### config.mk
export PLATFORM = asap7
export DESIGN_NAME = scan_decoder
export DESIGN_NICKNAME = d
export VERILOG_FILES = /design/src/rtl/scan_decoder.sv
export SDC_FILE = /design/constraint.sdc
export NUM_CORES = 1
export LEC_CHECK = 0
export BUFFER_PORTS_ARGS = -buffer_cell BUFx2_ASAP7_75t_R
export CAP_MARGIN = 20
export CORE_MARGIN = 3
export CORE_UTILIZATION = 45
export CORNER = TC
export CTS_CLUSTER_DIAMETER = 8
export DETAILED_ROUTE_END_ITERATION = 8
export PLACE_DENSITY = 0.74
export SLEW_MARGIN = 0
export SYNTH_ARGS = -nofsm -noshare
export SYNTH_HDL_FRONTEND = slang
export SYNTH_SLANG_ARGS = --single-unit
export TNS_END_PERCENT = 30
### constraint.sdc
# times in ps, capacitances in fF
create_clock -name CLK -period 659 [get_ports CLK]
set_input_delay 131.8 -clock CLK [delete_from_list [all_inputs] [get_ports CLK]]
set_output_delay 131.8 -clock CLK [all_outputs]
set_load 2 [all_outputs]
### src/rtl/scan_decoder.sv
// Active-low one-hot digit-select decoder with a three-input enable gate,
// registered outputs and an auto-scan sequencer for multiplexed display drive.
module scan_decoder #(
   parameter int SEL_W = 3,
   parameter int N_OUT = 8,
   parameter int DIV   = 4
) (
   input  logic             CLK,
   input  logic             RST_L,
   input  logic             G1,
   input  logic             G2A_L,
   input  logic             G2B_L,
   input  logic             MODE,
   input  logic [SEL_W-1:0] SEL,
   output logic [N_OUT-1:0] Y_L,
   output logic [SEL_W-1:0] IDX,
   output logic             WRAP
);

   localparam int               PRE_W    = (DIV > 1) ? $clog2(DIV) : 1;
   localparam logic [PRE_W-1:0] PRE_LAST = PRE_W'(DIV - 1);
   localparam logic [SEL_W-1:0] IDX_LAST = SEL_W'(N_OUT - 1);
   localparam logic [N_OUT-1:0] ALL_OFF  = '1;

   typedef enum logic {
      ST_DIRECT = 1'b0,
      ST_SCAN   = 1'b1
   } state_t;

   function automatic logic [N_OUT-1:0] decode_l(input logic [SEL_W-1:0] i);
      logic [N_OUT-1:0] r;
      r = ALL_OFF;
      for (int k = 0; k < N_OUT; k++) begin
         if (32'(i) == 32'(k)) r[k] = 1'b0;
      end
      return r;
   endfunction

   // Out-of-range selects blank the outputs rather than aliasing onto a pin.
   function automatic logic sel_in_range(input logic [SEL_W-1:0] s);
      return 32'(s) < 32'(N_OUT);
   endfunction

   function automatic logic [SEL_W-1:0] idx_step(input logic [SEL_W-1:0] i);
      return (i == IDX_LAST) ? '0 : i + SEL_W'(1);
   endfunction

   state_t           state_p0, state_nx;
   logic [PRE_W-1:0] presc_p0, presc_nx;
   logic [SEL_W-1:0] idx_p0,   idx_nx;
   logic [N_OUT-1:0] y_l_p0,   y_l_nx;
   logic             wrap_p0,  wrap_nx;
   logic             en;

   assign en = G1 & ~G2A_L & ~G2B_L;

   // Stage p0: next-state and next-output decision from the sampled inputs.
   always_comb begin
      state_nx = state_p0;
      presc_nx = presc_p0;
      idx_nx   = idx_p0;
      y_l_nx   = ALL_OFF;
      wrap_nx  = 1'b0;

      if (!MODE) begin
         state_nx = ST_DIRECT;
         presc_nx = '0;
         if (en && sel_in_range(SEL)) begin
            idx_nx = SEL;
            y_l_nx = decode_l(SEL);
         end
      end else if (state_p0 == ST_DIRECT) begin
         state_nx = ST_SCAN;
         presc_nx = '0;
         idx_nx   = '0;
         if (en) y_l_nx = decode_l('0);
      end else if (en) begin
         if (presc_p0 == PRE_LAST) begin
            presc_nx = '0;
            idx_nx   = idx_step(idx_p0);
            wrap_nx  = (idx_p0 == IDX_LAST);
         end else begin
            presc_nx = presc_p0 + PRE_W'(1);
         end
         y_l_nx = decode_l(idx_nx);
      end
   end

   always_ff @(posedge CLK or negedge RST_L) begin
      if (!RST_L) begin
         state_p0 <= ST_DIRECT;
         presc_p0 <= '0;
         idx_p0   <= '0;
         y_l_p0   <= ALL_OFF;
         wrap_p0  <= 1'b0;
      end else begin
         state_p0 <= state_nx;
         presc_p0 <= presc_nx;
         idx_p0   <= idx_nx;
         y_l_p0   <= y_l_nx;
         wrap_p0  <= wrap_nx;
      end
   end

   assign Y_L  = y_l_p0;
   assign IDX  = idx_p0;
   assign WRAP = wrap_p0;

endmodule

==> results of run 1 <==
==> sequential cells by signal, summed over array words and instances (netlist names) <==
name      count
WRAP          1
state_p0      1
presc_p0      2
IDX           3
Y_L           8
==> stage by stage <==
| step | setup slack [ps] | instances | hold slack (ps) | utilization [%] |
|---|---|---|---|---|
| floorplan | 390.7 | 107 | 74.15 | - |
| global placement | 363.3 | 162 | 78.08 | 61.86 |
| detailed placement | 360.9 | 162 | 78.38 | 61.86 |
| CTS | 332.9 | 166 | 76.35 | 63.00 |
| global route | 327.3 | 166 | 81.33 | 63.00 |
| finish | 334.6 | 166 | 75.29 | 63.00 |
==> power groups by stage <==
stage	registers [W]	logic [W]	clock network, W
after floorplan	0.0000235	0.00000836	0
after global placement	0.0000238	0.0000118	0
after detailed placement	0.0000238	0.0000119	0
after CTS	0.0000231	0.0000119	0.0000150
after global routing	0.0000232	0.0000125	0.0000156
final	0.0000231	0.0000118	0.0000148
==> cells in the mapped netlist, drive strengths merged <==
library cell and n:
INV 20, DFFASRHQN 15, OR3 8, NAND2 7
XNOR2 6, AND2 4, AND3 4, OA21 4
NOR2 3, OA211 3, OA33 3, OR4 3
AND5 2, AO21 2, AOI21 2, OR2 2
AND4 1, AOI221 1, BUF 1, OA22 1
TIEHI 1
==> area by class of cell <==
class,count,area [um^2],share of cell area (%)
Sequential cell,15,5.686,35.45
Tap cell,36,1.050,6.545
Tie cell,15,0.6561,4.091
Inverter,20,0.8894,5.545
Clock buffer,4,0.2916,1.818
Multi-Input combinational cell,56,6.007,37.45
Timing Repair Buffer,20,1.458,9.091
==> how the worst max path moves through the flow <==
stage / to / slack [ps] / cells past startpoint
after floorplan: Y_L[3] / 391 / 4
after global placement: Y_L[3] / 363 / 5
after detailed placement: Y_L[3] / 361 / 5
after CTS: IDX[1] / 333 / 2
after global routing: IDX[1] / 327 / 2
final: IDX[1] / 335 / 2
==> tightest hold or removal path, delay by kind of cell, from the launching register on <==
family	cells	cell delay, ps
flip-flops	1	64
AND/OR/NAND/NOR	2	32
==> routing by layer <==
layer | vias to the layer above | wire length, um | global-route usage (%) | part of all wire, %
M1 | 372 | - | - | -
M2 | 536 | 80 | 4.843 | 29
M3 | 76 | 139 | 5.435 | 50
M4 | 15 | 44 | 1.841 | 16
M5 | 0 | 16 | 1.152 | 5.7
M6 | 0 | 0 | 0 | 0
M7 | - | 0 | 0 | 0
==> cell families after synthesis <==
logic type | after synthesis
other | 1
flip-flops | 15
buffers and inverters | 21
AND/OR/NAND/NOR | 34
AO/OA/AOI/OAI | 16
XOR/XNOR | 6
==> impl_results.md, run 1 <==
- Commonest non-fill, non-tap cell in the layout: BUFx2
- Simple-Gate Fraction of Synth Area: approximately a quarter
- Maxcap violations: 0
- Maximum VDD drop: roughly 1400 uV
- Pwr dens: slightly above 3000 nW/um^2
- Worst reg-to-reg path cell count: 4
- Drt via density: ~6
- Net switching power: about 0.000017 W
- Sequential element share of the synthesized area: between 40 and 50%
- Post-DP HPWL: around 230 um
- Final period utilization: between 40% and 50%
- CTS Buffer Depth: 2
- Arrival time of the worst setup path: 193 ps
- Cell variety after synth: 22
- Die Wd: between 10 and 15 um
- I/O pin cnt: 21
- Synth top area cells: DFFASRHQNx1, XNOR2x2, INVx1, OR3x1, NAND2x1
- Die ar.: roughly 130 um^2
- Fmax: roughly 3 GHz
- DRT antenna net count: 0
- Tot Pwr: 0.00004977 W
- Worst slew margin: between 70 and 80%
- Slew Viols, Final: 0
- # diodes: 0
- Largest area contributor in the netlist: DFFASRHQNx1
- R2r endpoint: Y_L[0]
- Clock power frac: between 20% and 30%
- Num CTS Buffers: 3
- Most frequent cells in the layout: BUFx2, INVx1, DFFASRHQNx1, TIEHIx1, OR3x1
- Switching share of total power: ~34%
- Filler instances: ~160
- Power Internal: 0.00003295 W
- Main combinational cell family by area after synthesis: simple AND/OR/NAND/NOR gates
- All-Layer GR Usage: 2.707%
- Share of the synthesized area in the top cell type: between 40 and 50%
- Remaining global-route overflow: 0
- Worst-path maximum fanout: 7
- Initial Util: between 40 and 50%
- CP max stage delay: ~88 ps
- RSZ-0062 raised after global routing: no
- Nets: 140
- Number of H-tree levels: 1
- Final wirelength: 280 um
- DRC viols: 0
- Worst path cell trace: INVx2 > BUFx2
- Core ar.: ~25 um^2
- Hold Path End: IDX[1]
- Routed vias: between 900 and 1000
- Cell Area, Synth: 12.70 um^2
- Final instance area: roughly 16 um^2
- Clock latency on the worst-skew pair: about 43 ps
- Total negative slack: 0 ps
- Synthesis warning total: 1
- Reg-to-reg setup timing slack: around 400 ps
- Vias in the first global route: slightly above 900
- WHS Path Cells: 2
- Share of cells above drive strength 1: 36.92%
- Flop pwr share: 46.4%
- Setup crit start: IDX[1]
- Gpl congestion: about 0.48
- Postcts setup bufs: 0
- Leak pwr: about 11 nW
- Slowest CP cell: DFFASRHQNx1
- Compound-gate portion of the synthesized area: between 10% and 20%
- Sink Count: 15
- Logic pwr share: between 20% and 30%
- Crit path launch type: flop
- Min cycle time layout: approximately 320 ps
- Critical Path RT: between 500 and 600 ps
- Critical path class: reg -> out
- CTS clk-pin slew, worst paths: about 27 ps
- Largest net degree at the start of global routing: 16
- Hold Violations, Final: 0
- FF+latch count, synth: 15
- Die height: 11.31 um
- Critical path capture point type: output pin
- First-pass GRT wire length: roughly 430 um
- Mean routed wirelength per cell: approximately 1.7 um
- Adder-Cell Fraction of Synth Area: 0%
- Initial drt markers: 34
- Post-DP Area: approximately 16 um^2
- CTS tree: done
- Hold path startpoint: state_p0
- XOR/XNOR share of the synthesized area: between 7 and 8%
- Hold/Removal Path Class: reg -> reg
- Port Buf Inserts: 20
- Final clock skew: around 3 ps
- Clock root buffer: BUFx2
- Crit path max-delay family: flip-flops
- Outcome: complete, no violations
- Detailed Routing Iterations Pass 1: 4
- Floorplan row count: 18
- Final setup viols: 0
- Buf/Inv on CP: 2
- Worst-margin pin slew: approximately 79 ps
- Post-Syn Instances: just over 90
- Avg Cell Area, Syn: around 0.14 um^2
- Post_cts resized: 0
- # hold bufs at CTS: 0
- Synthesis-to-finish area growth: 26.29%
- Worst flop-to-flop path startpoint: IDX[1]
Power figures use the tool's default switching activity.
==> inputs of run 2 (changes only) <==
--- a/config.mk
+++ b/config.mk
@@ -5,6 +5,7 @@
 export SDC_FILE = /design/constraint.sdc
 export NUM_CORES = 1
 export LEC_CHECK = 0
+export ABC_AREA = 1
 export BUFFER_PORTS_ARGS = -buffer_cell BUFx2_ASAP7_75t_R
 export CAP_MARGIN = 20
 export CORE_MARGIN = 3
@@ -12,7 +13,7 @@
 export CORNER = TC
 export CTS_CLUSTER_DIAMETER = 8
 export DETAILED_ROUTE_END_ITERATION = 8
-export PLACE_DENSITY = 0.74
+export PLACE_DENSITY = 0.73
 export SLEW_MARGIN = 0
 export SYNTH_ARGS = -nofsm -noshare
 export SYNTH_HDL_FRONTEND = slang
==> constraint.sdc (replaced) <==
# times in ps, capacitances in fF
create_clock -name CLK -period 320 [get_ports CLK]
set_input_delay 64 -clock CLK [delete_from_list [all_inputs] [get_ports CLK]]
set_output_delay 64 -clock CLK [all_outputs]
set_load 2 [all_outputs]
==> impl_results.md, run 2 <==
- Die ar.: 136.0 um^2 (+6.2%)
- Top cells by count, synth: INVx1, DFFASRHQNx1, NAND2x1
- Initial drt markers: 21 (-38%)
- Largest area contributor in the netlist: DFFASRHQNx1
- Hold Violations, Final: 0 (unchanged)
- # hold bufs at CTS: 0 (unchanged)
- RSZ-0062 raised after global routing: no
- Critical path capture point type: output pin
- # diodes: 0 (unchanged)
- Initial Util: 47.55% (-2.3 points)
- Adder-Cell Fraction of Synth Area: 0% (unchanged)
- Most frequent cells in the layout: BUFx2, INVx1, DFFASRHQNx1, TIEHIx1, NAND2x1
- Drt via density: 5.246 (-13%)
- Worst path cell trace: INVx1 > BUFx2
- R2r endpoint: Y_L[0]
- Die height: 11.66 um (+3.1%)
- Fmax: 3.955 GHz
- Reg-to-reg setup timing slack: 78 ps (-326 ps)
- Clock latency on the worst-skew pair: 44 ps (about the same)
- Post_cts resized: 0 (unchanged)
- Crit path launch type: flop
- Outcome: complete, no violations
- CTS Buffer Depth: 2 (unchanged)
- Share of cells above drive strength 1: 27.89% (-9.0 points)
- CP max stage delay: 79 ps (-8 ps)
- Worst-path maximum fanout: 4 (-3)
- Worst reg-to-reg path cell count: 7 (+3)
- Synthesis warning total: 1 (unchanged)
- XOR/XNOR share of the synthesized area: 1.213% (-6.4 points)
- Total negative slack: 0 ps (unchanged)
- Compound-gate portion of the synthesized area: 13.45% (-1.9 points)
- Synthesis-to-finish area growth: 22.34%
- Sink Count: 15 (unchanged)
- Final setup viols: 0 (unchanged)
- Routed vias: 981 (-1.8%)
- Maximum VDD drop: 4112 uV (+200%)
- Cell Area, Synth: 14.42 um^2 (+14%)
- Largest net degree at the start of global routing: 16 (unchanged)
- Slowest CP cell: DFFASRHQNx1
- Min cycle time layout: around 250 ps
- Arrival time of the worst setup path: 189 ps (-4 ps)
- FF+latch count, synth: 15 (unchanged)
- Worst flop-to-flop path startpoint: presc_p0[0]
- Post-Syn Instances: 112 (+20%)
- Core ar.: 30.33 um^2 (+19%)
- Share of the synthesized area in the top cell type: 39.43% (-5.3 points)
- Cell variety after synth: 25 (+14%)
- Pwr dens: 7194 nW/um^2 (+130%)
- First-pass GRT wire length: 462 um (+6.5%)
- Detailed Routing Iterations Pass 1: 2 (-2)
- Floorplan row count: 20 (+2)
- Avg Cell Area, Syn: 0.1288 um^2 (-5.7%)
- Leak pwr: 11.86 nW (+3.1%)
- Top FF cell, synth: DFFASRHQNx1
- Mean routed wirelength per cell: 1.497 um (-11%)
- Final clock skew: 4.339 ps (+1.341 ps)
- DRC viols: 0 (unchanged)
- Fraction of registers with async set/reset: 100.0% (unchanged)
- Die Wd: 11.66 um (+3.1%)
- Max reg flops: 8 (unchanged)
- Sequential element share of the synthesized area: 39.43% (-5.3 points)
- Hold/Removal Path Class: in -> async
- Final period utilization: about four fifths
- Maxcap violations: 0 (unchanged)
- Post-DP HPWL: 242.5 um (+5.9%)
- Final Core Density: 58.17% (-4.8 points)
- Final wirelength: 280 um (unchanged)
- Commonest non-fill, non-tap cell in the layout: BUFx2
- Synth top area cells: DFFASRHQNx1, AOI21x1, INVx1, NAND2x1, NOR2x1
- DRT antenna net count: 0 (unchanged)
- Port Buf Inserts: 20 (unchanged)
- Critical Path RT: 256 ps (-271 ps)
- Simple-Gate Fraction of Synth Area: 35.39% (+11 points)
- CTS tree: done
- All-Layer GR Usage: 2.649% (-0.058 points)
- Gpl congestion: 0.4656 (-2.8%)
- Number of H-tree levels: 1 (unchanged)
- CTS clk-pin slew, worst paths: 29 ps (+2 ps)
- Num CTS Buffers: 3 (unchanged)
- Worst slew margin: 70.07% (-5.2 points)
- Vias in the first global route: 986 (+7.6%)
- Worst-margin pin slew: 95.77 ps (+16.66 ps)
- Main combinational cell family by area after synthesis: simple AND/OR/NAND/NOR gates
- Remaining global-route overflow: 0 (unchanged)
- Nets: 157 (+12%)
- Postcts setup bufs: 0 (unchanged)
- Count leader, synth: INVx1
- I/O pin cnt: 21 (unchanged)
- Slew Viols, Final: 0 (unchanged)
- Clock root buffer: BUFx2
- Critical path class: reg -> out
==> run 2: cell type report <==
| type | instances | area (um^2) |
|---|---|---|
| tie | 15 | 0.6561 |
| inverter | 25 | 1.166 |
| clock buffer | 4 | 0.2916 |
| multi-input combinational | 68 | 7.217 |
| fill | 182 | 12.68 |
| tap | 40 | 1.166 |
| timing repair buffer | 20 | 1.458 |
| sequential | 15 | 5.686 |
==> run 2: metal layers <==
metal | track usage [%] | wire length, um
M7 | 0 | 0
M5 | 1.091 | 15
M4 | 1.667 | 34
M3 | 4.738 | 129
M6 | 0 | 0
M2 | 5.533 | 100
==> run 2: report_power, final <==
part / leakage [nW] / internal (W) / switching, W
logic: 8.79 / 0.0000151 / 0.0000248
clock network: 0.273 / 0.0000127 / 0.0000181
registers: 2.80 / 0.0000494 / 0.00000682
total: 11.9 / 0.0000772 / 0.0000497
==> run 2: cells by family (layout without fill, tap and decap cells) <==
logic type | count (synthesis) | in the layout
flip-flops | 15 | 15
AO/OA/AOI/OAI | 18 | 18
buffers and inverters | 28 | 49
XOR/XNOR | 1 | 1
AND/OR/NAND/NOR | 49 | 49
other | 1 | 15
==> run 2: critical path: cells and delay by family, from the launching register on <==
kind / cells / cell delay [ps]
buffers and inverters: 2 / 65
flip-flops: 1 / 79
==> run 2: how the worst max path moves through the flow <==
stage | from | slack, ps | end | cells after the start
global route | IDX[2] | 59 | IDX[2] | 2
global placement | G1 | 71 | Y_L[4] | 6
floorplan | presc_p0[0] | 96 | Y_L[0] | 7
detailed placement | G1 | 66 | IDX[1] | 6
finish | IDX[2] | 67 | IDX[2] | 2
CTS | IDX[2] | 66 | IDX[2] | 2
==> run 2: through the flow <==
| stage | cells | hold WS [ps] | area (um^2) | setup WS, ps | total power [W] |
|---|---|---|---|---|---|
| 3_3_place_gp | 183 | 75.55 | 17.35 | 70.85 | 0.00009744 |
| 2_1_floorplan | 126 | 37.33 | 15.03 | 95.67 | 0.00008960 |
| 5_1_grt | 187 | 20.67 | 17.64 | 58.75 | 0.0001323 |
| 3_5_place_dp | 183 | 76.11 | 17.35 | 65.65 | 0.00009814 |
| 4_1_cts | 187 | 23.06 | 17.64 | 65.92 | 0.0001280 |
| 6_report | 187 | 21.40 | 17.64 | 67.17 | 0.0001269 |
==> inputs of run 3 (changes only) <==
--- a/config.mk
+++ b/config.mk
@@ -5,7 +5,7 @@
 export SDC_FILE = /design/constraint.sdc
 export NUM_CORES = 1
 export LEC_CHECK = 0
-export ABC_AREA = 1
+export ABC_AREA = 0
 export BUFFER_PORTS_ARGS = -buffer_cell BUFx2_ASAP7_75t_R
 export CAP_MARGIN = 20
 export CORE_MARGIN = 3
@@ -13,7 +13,7 @@
 export CORNER = TC
 export CTS_CLUSTER_DIAMETER = 8
 export DETAILED_ROUTE_END_ITERATION = 8
-export PLACE_DENSITY = 0.73
+export PLACE_DENSITY = 0.74
 export SLEW_MARGIN = 0
 export SYNTH_ARGS = -nofsm -noshare
 export SYNTH_HDL_FRONTEND = slang
==> constraint.sdc (replaced) <==
# times in ps, capacitances in fF
create_clock -name CLK -period 250 [get_ports CLK]
set_input_delay 50 -clock CLK [delete_from_list [all_inputs] [get_ports CLK]]
set_output_delay 50 -clock CLK [all_outputs]
set_load 2 [all_outputs]
==> impl_results.md, run 3 (synthesis results as in run 1) <==
- Outcome: complete, no violations
- All-Layer GR Usage: 2.733% (+0.084 points)
- Largest net degree at the start of global routing: 16 (unchanged)
- Num CTS Buffers: 3 (unchanged)
- Worst-path maximum fanout: 5 (+1)
- Synthesis-to-finish area growth: 29.39%
- Die Wd: 11.31 um (-3.0%)
- Sink Count: 15 (unchanged)
- Core ar.: 25.46 um^2 (-16%)
- Postcts setup bufs: 0 (unchanged)
- Final instance area: 16.43 um^2 (-6.9%)
- Drt via density: 5.817 (+11%)
- Buf/Inv on CP: 0 (-2)
- Maxcap violations: 0 (unchanged)
- Leak pwr: 12.20 nW (+2.9%)
- CP max stage delay: 80 ps (about the same)
- Slowest CP cell: DFFASRHQNx1
- CTS clk-pin slew, worst paths: 27 ps (-2 ps)
- # diodes: 0 (unchanged)
- Gpl congestion: 0.4700 (+0.95%)
- Critical path class: reg -> reg
- Tot Pwr: 0.0001467 W (+16%)
- Total negative slack: 0 ps (unchanged)
- Clock latency on the worst-skew pair: 44 ps (about the same)
- Initial Util: 49.88% (+2.3 points)
- Arrival time of the worst setup path: 283 ps (+94 ps)
- Detailed Routing Iterations Pass 1: 2 (unchanged)
- Floorplan row count: 18 (-10%)
- CTS Buffer Depth: 2 (unchanged)
- DP Worst Slack: 13.56 ps (-52.09 ps)
- Post_cts resized: 0 (unchanged)
- Initial drt markers: 30 (+43%)
- Commonest non-fill, non-tap cell in the layout: BUFx2
- Worst slew margin: 75.14% (+5.1 points)
- Final setup viols: 0 (unchanged)
- Hold/Removal Path Class: in -> async
- Clock root buffer: BUFx2
- Critical path capture point type: flop
- Crit path launch type: flop
- Final worst setup slack: 9.035 ps (-58.13 ps)
- First-pass GRT wire length: 438 um (-5.2%)
- Number of H-tree levels: 1 (unchanged)
- Die ar.: 128.0 um^2 (-5.9%)
- I/O pin cnt: 21 (unchanged)
- DRT antenna net count: 0 (unchanged)
- Worst path cell trace: OR4x1 > OR2x2 > OA211x2 > OR4x1
- Filler instances: 141 (-23%)
- Worst-margin pin slew: 79.54 ps (-16.23 ps)
- Critical Path RT: 292 ps (+36 ps)
- Routed vias: 983 (+0.20%)
- RSZ-0062 raised after global routing: no
- Min cycle time layout: 241.0 ps
- CTS tree: done
- Final wirelength: 280 um (unchanged)
- Port Buf Inserts: 20 (unchanged)
- DRC viols: 0 (unchanged)
- Post-DP HPWL: 229.1 um (-5.5%)
- Post-DP Area: 16.01 um^2 (-7.7%)
- Final period utilization: approximately 96%
- Nets: 143 (-8.9%)
- Maximum VDD drop: 6042 uV (+47%)
- Most frequent cells in the layout: BUFx2, INVx1, DFFASRHQNx1, TIEHIx1, OR3x1
- Max reg flops: 8 (unchanged)
- Remaining global-route overflow: 0 (unchanged)
- Final hold slack: 8.071 ps (-13.32 ps)
- Hold Violations, Final: 0 (unchanged)
- Die height: 11.31 um (-3.0%)
- Fmax: approximately 4.1 GHz
- Final clock skew: 3.770 ps (-0.5684 ps)
- Slew Viols, Final: 0 (unchanged)
- CP most frequent cell: OR4x1
- Mean routed wirelength per cell: 1.657 um (+11%)
- Share of cells above drive strength 1: 38.35% (+10 points)
- Vias in the first global route: 922 (-6.5%)
- # hold bufs at CTS: 0 (unchanged)
- Pwr dens: 8929 nW/um^2 (+24%)
- Crit path max-delay family: simple AND/OR/NAND/NOR gates
run 3: cell type report:
cell class	count	area, um^2	area share (%)
tie cells	15	0.6561	3.993
repair buffers	23	1.720	10.47
flip-flops and latches	15	5.686	34.61
inverters	20	0.8894	5.413
clock buffers	4	0.4228	2.573
multi-input cells	56	6.007	36.56
well taps	36	1.050	6.389
run 3: where the power goes:
group | switching [W] | total (W) | internal, W
clock network | 0.0000238 | 0.0000529 | 0.0000290
registers | 0.00000221 | 0.0000592 | 0.0000570
logic | 0.0000196 | 0.0000347 | 0.0000150
total | 0.0000457 | 0.000147 | 0.000101
run 3: worst paths after layout:
path	from	end	slack, ps	cells after the start
max reg2reg	presc_p0[1]	Y_L[0]	9	4
min in group CLK	MODE	state_p0	14	1
max	presc_p0[1]	Y_L[0]	9	4
min	RST_L	WRAP	8	1
max in group asynchronous	RST_L	Y_L[1]	195	1
min reg2reg	state_p0	IDX[1]	76	2
run 3: per-layer routing:
metal / global-route usage [%] / routed length, um / vias up
M1: - / - / 378
M2: 4.863 / 82 / 528
M3: 5.459 / 141 / 62
M4: 1.841 / 41 / 15
M5: 1.248 / 14 / 0
M6: 0 / 0 / 0
M7: 0 / 0 / -
run 3: worst register-to-register path, stage by stage, from the launching register on:
cell and delay [ps]:
DFFASRHQNx1 80, OR4x1 55, OR2x2 31, OA211x2 37
OR4x1 36
run 3: per-stage QoR:
stage,util [%],cells
2_1_floorplan,-,107
3_3_place_gp,62.89,165
3_5_place_dp,62.89,165
4_1_cts,64.55,169
5_1_grt,64.55,169
6_report,64.55,169
